`src/rtl/instr_fetch_controller.sv`:
```
// Instruction fetch controller for the multicycle core.
// Owns the architectural PC, issues one instruction-memory read per
// fetch_start, waits out a variable memory latency with a timeout, and
// hands the fetched word to the instruction register with a one-cycle
// load strobe. Misaligned fetch addresses and memory timeouts are
// reported as one-cycle fault pulses.
module instr_fetch_controller #(
    parameter logic [31:0] RESET_PC       = 32'h0000_0000,
    parameter int unsigned TIMEOUT_CYCLES = 16
) (
    input  logic        clk,
    input  logic        reset,
    input  logic        fetch_start,
    input  logic        pc_write,
    input  logic [31:0] pc_next,
    output logic        mem_req,
    output logic [31:0] mem_addr,
    input  logic        mem_ready,
    input  logic        mem_rvalid,
    input  logic [31:0] mem_rdata,
    output logic        ir_load,
    output logic [31:0] ir_data,
    output logic [31:0] pc,
    output logic [31:0] fetch_pc,
    output logic        busy,
    output logic        fetch_done,
    output logic        misalign_fault,
    output logic        timeout_fault
);

    localparam int unsigned CNT_W = $clog2(TIMEOUT_CYCLES + 1);
    localparam logic [CNT_W-1:0] CNT_LAST = CNT_W'(TIMEOUT_CYCLES - 1);

    typedef enum logic [1:0] {
        S_IDLE,
        S_REQ,
        S_WAIT,
        S_DONE
    } state_t;

    state_t state_q, state_d;

    logic [31:0]      pc_q, pc_d;
    logic [31:0]      addr_q, addr_d;
    logic [31:0]      fetch_pc_q, fetch_pc_d;
    logic [31:0]      ir_q, ir_d;
    logic [CNT_W-1:0] cnt_q, cnt_d;
    logic             misalign_q, misalign_d;
    logic             timeout_q, timeout_d;

    logic [31:0] start_addr;
    logic        start_aligned;
    logic        start_go;
    logic        start_bad;
    logic        accept;
    logic        rvalid_hit;
    logic        cnt_expired;

    // Fetch-start address selection and the qualified FSM events
    always_comb begin
        // A PC write in the same cycle as fetch_start redirects the fetch
        start_addr    = pc_write ? pc_next : pc_q;
        start_aligned = (start_addr[1:0] == 2'b00);
        start_go      = (state_q == S_IDLE) && fetch_start && start_aligned;
        start_bad     = (state_q == S_IDLE) && fetch_start && !start_aligned;
        accept        = (state_q == S_REQ) && mem_ready;
        rvalid_hit    = (state_q == S_WAIT) && mem_rvalid;
        cnt_expired   = (state_q == S_WAIT) && (cnt_q == CNT_LAST);
    end

    // FSM state register
    always_ff @(posedge clk or posedge reset) begin
        if (reset) begin
            state_q <= S_IDLE;
        end else begin
            state_q <= state_d;
        end
    end

    // FSM next-state logic
    always_comb begin
        state_d = state_q;
        case (state_q)
            S_IDLE: begin
                if (start_go) begin
                    state_d = S_REQ;
                end
            end
            S_REQ: begin
                if (accept) begin
                    state_d = S_WAIT;
                end
            end
            S_WAIT: begin
                // Data arriving on the last allowed cycle still completes
                if (rvalid_hit) begin
                    state_d = S_DONE;
                end else if (cnt_expired) begin
                    state_d = S_IDLE;
                end
            end
            S_DONE: begin
                state_d = S_IDLE;
            end
            default: begin
                state_d = S_IDLE;
            end
        endcase
    end

    // FSM outputs decoded from the current state
    always_comb begin
        mem_req    = 1'b0;
        ir_load    = 1'b0;
        fetch_done = 1'b0;
        busy       = 1'b0;
        case (state_q)
            S_IDLE: begin
                busy = 1'b0;
            end
            S_REQ: begin
                mem_req = 1'b1;
                busy    = 1'b1;
            end
            S_WAIT: begin
                busy = 1'b1;
            end
            S_DONE: begin
                ir_load    = 1'b1;
                fetch_done = 1'b1;
                busy       = 1'b1;
            end
            default: begin
                busy = 1'b0;
            end
        endcase
    end

    // Datapath next-state: PC, latched fetch address, IR word, timeout counter, fault pulses
    always_comb begin
        pc_d       = pc_q;
        addr_d     = addr_q;
        fetch_pc_d = fetch_pc_q;
        ir_d       = ir_q;
        cnt_d      = cnt_q;
        misalign_d = start_bad;
        timeout_d  = cnt_expired && !mem_rvalid;

        // PC writes are honoured in every state; an in-flight fetch keeps its own copy
        if (pc_write) begin
            pc_d = pc_next;
        end

        if (start_go) begin
            addr_d     = start_addr;
            fetch_pc_d = start_addr;
        end

        if (accept) begin
            cnt_d = '0;
        end else if (state_q == S_WAIT) begin
            cnt_d = cnt_q + CNT_W'(1);
        end

        if (rvalid_hit) begin
            ir_d = mem_rdata;
        end
    end

    // Datapath registers
    always_ff @(posedge clk or posedge reset) begin
        if (reset) begin
            pc_q       <= RESET_PC;
            addr_q     <= '0;
            fetch_pc_q <= RESET_PC;
            ir_q       <= '0;
            cnt_q      <= '0;
            misalign_q <= 1'b0;
            timeout_q  <= 1'b0;
        end else begin
            pc_q       <= pc_d;
            addr_q     <= addr_d;
            fetch_pc_q <= fetch_pc_d;
            ir_q       <= ir_d;
            cnt_q      <= cnt_d;
            misalign_q <= misalign_d;
            timeout_q  <= timeout_d;
        end
    end

    // Registered outputs
    always_comb begin
        pc             = pc_q;
        mem_addr       = addr_q;
        fetch_pc       = fetch_pc_q;
        ir_data        = ir_q;
        misalign_fault = misalign_q;
        timeout_fault  = timeout_q;
    end

endmodule
```
`config.mk`:
```
export PLATFORM = ihp-sg13g2
export DESIGN_NAME = instr_fetch_controller
export DESIGN_NICKNAME = d
export VERILOG_FILES = /design/src/rtl/instr_fetch_controller.sv
export SDC_FILE = /design/constraint.sdc
export NUM_CORES = 1
export LEC_CHECK = 0
export ABC_AREA = 1
export CAP_MARGIN = 20
export CORE_MARGIN = 17
export CORE_UTILIZATION = 55
export DETAILED_ROUTE_END_ITERATION = 6
export DONT_BUFFER_PORTS = 1
export PLACE_DENSITY = 0.78
export SKIP_CTS_REPAIR_TIMING = 1
export SKIP_LAST_GASP = 1
export SLEW_MARGIN = 40
export SYNTH_ARGS = -nofsm -noshare
export SYNTH_HDL_FRONTEND = slang
export SYNTH_SLANG_ARGS = --single-unit
```
`constraint.sdc`:
```
create_clock -name clk -period 1.9 [get_ports clk]
set_input_delay 0 -clock clk [delete_from_list [all_inputs] [get_ports clk]]
set_output_delay 0 -clock clk [all_outputs]
set_load 0.02 [all_outputs]
```
# ---- Yosys cells after proc, flatten, opt, wreduce, memory -nomap -nowiden
# Cells that the tools add are included.
dict set report classes {
  add_sub_neg 1
  n_eq_ne 7
  n_mux 11
  n_reduce_logical 14
}
# op count
set op_table {}
lappend op_table {{$mux W32} 1}
lappend op_table {{$mux W5} 2}
lappend op_table {{$mux W2} 4}
lappend op_table {{$pmux W2 S4} 1}
lappend op_table {{$logic_and A1 B1 Y1} 7}
lappend op_table {{$add A5 B1 Y5 const B} 1}
lappend op_table {{$eq A5 B4 Y1 const B} 1}
lappend op_table {{$eq A2 B2 Y1 const B} 2}
lappend op_table {{$logic_not A2 Y1} 2}
lappend op_table {{$ne A2 B2 Y1 const B} 2}
lappend op_table {{$ne A3 B3 Y1 const B} 1}
lappend op_table {{$reduce_and A3 Y1} 1}
lappend op_table {{$reduce_or A3 Y1} 1}
lappend op_table {{$eq A2 B1 Y1 const B} 1}
lappend op_table {{$logic_not A1 Y1} 2}
lappend op_table {{$mux W1} 2}
lappend op_table {{$pmux W1 S2} 1}
lappend op_table {{$reduce_bool A2 Y1} 1}
dict set report word_totals {
  regBits 105
  in_bits 70
  out_inout_bits 134
  wordCells 40
}

# ---- Depth between registers and ports, before layout
dict set report depth {
  word_depth 5
  ltp_mapped 8
  depth_no_buf 7
}

# ---- Worst setup path before layout
# OpenSTA, ideal clock, no wires.
dict set report synth_timing {
  path_kind {register -> register}
  startpoint {register state_q[1]}
  endpoint {register fetch_pc_q[10], in the netlist fetch_pc[10]}
  setup_time_ns 0.119
  t_arrival_ns 0.854
  required_ns 1.781
  setup_slack_ns 0.927
  path_stages_with_launch 8
  n_path_buf 2
  synth_period_minus_slack_ns 0.973
  path_cell_list {dfrbpq_1 nor2_2 inv_1 nor2b_1 nand3_1 buf_4 buf_8 mux2_1}
}
dict set report synth_between {
  elab_chain_len 3
}
# element line_no
set synth_lines {}
lappend synth_lines {{start, declared} 41} ;# state_t state_q, state_d;
lappend synth_lines {{start signal, assigned} 76} ;# state_q <= state_d;
lappend synth_lines {{$logic_not A2 Y1} 64} ;# start_go = (state_q == S_IDLE) && fetch_start && start_aligned;
lappend synth_lines {{$logic_and A1 B1 Y1 (2 in a row)} 64}
lappend synth_lines {{end signal, assigned} 183} ;# fetch_pc_q <= fetch_pc_d;
lappend synth_lines {{end, declared} 45} ;# logic [31:0] fetch_pc_q, fetch_pc_d;
# No other way between the ends.
# A chain may end at the register's enable or synchronous reset.

# ---- Worst setup path in the final report
dict set report layout_timing {
  startpoint {input pc_next[1]}
  endpoint {register fetch_pc_q[11], in the netlist fetch_pc[11]}
}
dict set report layout_between {
  elab_chain_len 3
}
# element line_no
set layout_lines {}
lappend layout_lines {{start, declared} 15} ;# input logic [31:0] pc_next,
lappend layout_lines {{$mux W32} --}
lappend layout_lines {{$logic_not A2 Y1} 63} ;# start_aligned = (start_addr[1:0] == 2'b00);
lappend layout_lines {{$logic_and A1 B1 Y1} 64}
# No other way between the ends.

==> run metrics <==
Worst Tran Pin Value about 0.4 ns; wire length on Metal2 approximately 9500 µm; global router's overall resource usage 0.0762; worst ir drop on vdd slightly below 8 mV; number of antenna violations at the first check in global routing 0; total Metal4 wirelength after detailed routing 290 µm; sum of internal, switching and leakage power ~7 mW; number of clock buffers inserted by TritonCTS 17; residual antenna-violating net count after detailed routing 0; worst skew pair latency around 0.33 ns; endpoint type of the worst setup path register; violations in the final reports hold timing, fanout limit; maximum number of pins on one net before global-route repair 35; critical path launch point type input port; syn_area_per_cell ~25 µm²; highest routed metal layer Metal4; data arrival time of the worst path between 1.5 and 2 ns; number of nets in the final layout 476; Layout fillers 505; most area-consuming cells after synthesis dfrbpq_1 (67%), mux2_1 (22%), buf_1 (3.1%); total gr overflow 0; hpwl dp around 11000 µm; dominant cell type by area after synthesis dfrbpq_1; run status finished, violations left; cell area after synthesis 7710 µm²; count of final hold-check violations 1; share of the synthesized area in the top cell type 0.667; final total negative setup slack 0 ns; final estimated routing congestion in global placement around 0.55; maximum clock skew at final layout between 0.004 and 0.005 ns; critical path start-end classification input port to register; H-tree levels 4; number of vias in the routed layout about 2600; multi-input gate area in the final layout between 2000 and 2500 µm²; pwr dens approximately 750 nW/µm²; standard-cell row count 30; count of state elements after synthesis 105; via count of the first global-routing pass around 2300; DR iter-0 viols between 90 and 100; global-route wire length before repair between 15000 and 20000 µm; setup slack, reg-to-reg roughly 0.49 ns; required time at the worst-slack endpoint 2.10 ns; setup repair after global routing missed its margin false; sequential standard cell area 5140 µm²; Worst Setup Slack, final roughly 0.44 ns; die width ~150 µm; max-fanout violation count 1; mean number of vias per cell between 6 and 7; register clock-pin slew on the reported worst setup and hold paths about 0.040 ns; max-cap check violation count 0; sink count of the clock tree around 110; Tmin final 1.46 ns; Cells after Synth approximately 300; worst r2r path cells 6; number of warning messages in the yosys log 1; share of final-layout standard cells stronger than drive strength 1 0.0657; Synth Net Count ~370; post-DR wirelength/cell 39.1 µm; Highest Clock Rate between 600 and 700 MHz; final-layout worst hold slack -0.154 ns; headroom to the max-slew limit 0.843; standby leakage power between 300 and 400 nW; number of unique standard cell types used by synthesis 20; count of pins over their slew limit 0; Die Ht 152 µm; final worst path period share 0.769; cell depth of the worst hold path 3; initial cell density of the core 0.576; worst min-delay path class input port to register; sequential element share of the synthesized area 0.667; hold-critical path endpoint pc[0]; count of inserted antenna diode cells 0; final WL 16100 µm; count of input and output buffers 0; buffers from clock root to sink, at most 2; Hold Startpoint pc_write; Detail Route Metal3 WL 6300 µm; dominant synthesized flop cell dfrbpq_1; Floorplan Core Area about 13000 µm²; Tap Cells 0; TritonCTS clock tree built; layout overhead on the synthesized area 24.5%; setup slack after placement 0.499 ns; number of failing setup endpoints in the final timing report 0; critical path fanouts, max 8; total iterations of the first detailed-routing run 4; DRC Markers 0; worst reg2reg startpoint state_q[1]; IO Count 204; worst reg2reg path endpoint fetch_pc[11]; cell at the root of the clock tree buf_4; area of the die 23200 µm²
-- cells by family (layout without fill, tap and decap cells) --
logic type,after synthesis,in the layout,synth area share
AOI/OAI and AO/OA,10,10,0.0120
buffers and inverters,57,165,0.0628
and+or+nand+nor,39,39,0.0416
DFF,105,105,0.667
muxes,92,92,0.216
-- state kept, by name (all words and copies together), names as in the netlist --
register,flops
state_q,2
misalign_fault,1
ir_data,32
cnt_q,5
fetch_pc,32
timeout_fault,1
pc,32
-- cells in the mapped netlist, types with 2 or more instances --
cell,n
a21oi_1,5
and2_1,2
buf_1,33
buf_2,3
buf_4,5
buf_8,3
dfrbpq_1,105
inv_1,11
inv_2,2
mux2_1,92
nand2_1,16
nand2_2,2
nand2b_1,4
nand3_1,5
nor2_1,5
nor2b_1,3
o21ai_1,4
-- final cells by class --
| type | instances | share of cell area |
|---|---|---|
| Timing Repair Buffer | 128 | 0.195 |
| Clock buffer | 17 | 0.0408 |
| Clock inverter | 7 | 0.00397 |
| Multi-Input combinational cell | 141 | 0.217 |
| Sequential cell | 105 | 0.536 |
| Inverter | 13 | 0.00794 |
-- cell usage in the layout (no fill, tap or decap), types with 3 or more instances in the layout --
cell / n
nor2b_1: 3
dfrbpq_1: 105
dlygate4sd3_1: 103
nand3_1: 5
nand2_1: 16
buf_2: 4
inv_1: 17
mux2_1: 92
inv_2: 3
nand2b_1: 4
nor2_1: 5
a21oi_1: 5
buf_1: 21
buf_8: 16
o21ai_1: 4
-- metrics by stage --
step / util / cell area, µm² / hold slack (ns) / cells
after floorplan: - / 7710 / 0.0856 / 303
after global placement: 0.559 / 7490 / 0.0933 / 284
after detailed placement: 0.559 / 7490 / 0.0944 / 284
after CTS: 0.592 / 7920 / -0.259 / 308
after global routing: 0.717 / 9600 / -0.123 / 411
final: 0.717 / 9600 / -0.154 / 411
-- power breakdown --
part           internal, mW  switching [mW]
clock network         0.646           0.511
logic                 0.646           0.347
registers              4.01            1.03
-- critical path, stage by stage --
cell and delay (ns):
dlygate4sd3_1 0.37, nand2b_1 0.10, dlygate4sd3_1 0.40, nand2_1 0.06
nand3_1 0.34, buf_1 0.22, mux2_1 0.18
-- routing by layer --
| layer | track usage | up-vias |
|---|---|---|
| Metal5 | 0 | - |
| Metal4 | 0.000391 | 0 |
| Metal3 | 0.118 | 43 |
| Metal2 | 0.196 | 1292 |
| Metal1 | - | 1287 |
-- worst max-delay path by stage --
| stage | from | end | slack [ns] |
|---|---|---|---|
| after floorplan | reset | cnt_q[0] | 0.77 |
| after global placement | state_q[1] | fetch_pc[25] | 0.59 |
| after detailed placement | state_q[1] | fetch_pc[4] | 0.50 |
| after CTS | state_q[1] | fetch_pc[22] | 0.49 |
| after global routing | state_q[1] | fetch_pc[31] | 0.34 |
| final | pc_next[1] | fetch_pc[11] | 0.44 |
Power figures use the tool's default switching activity.
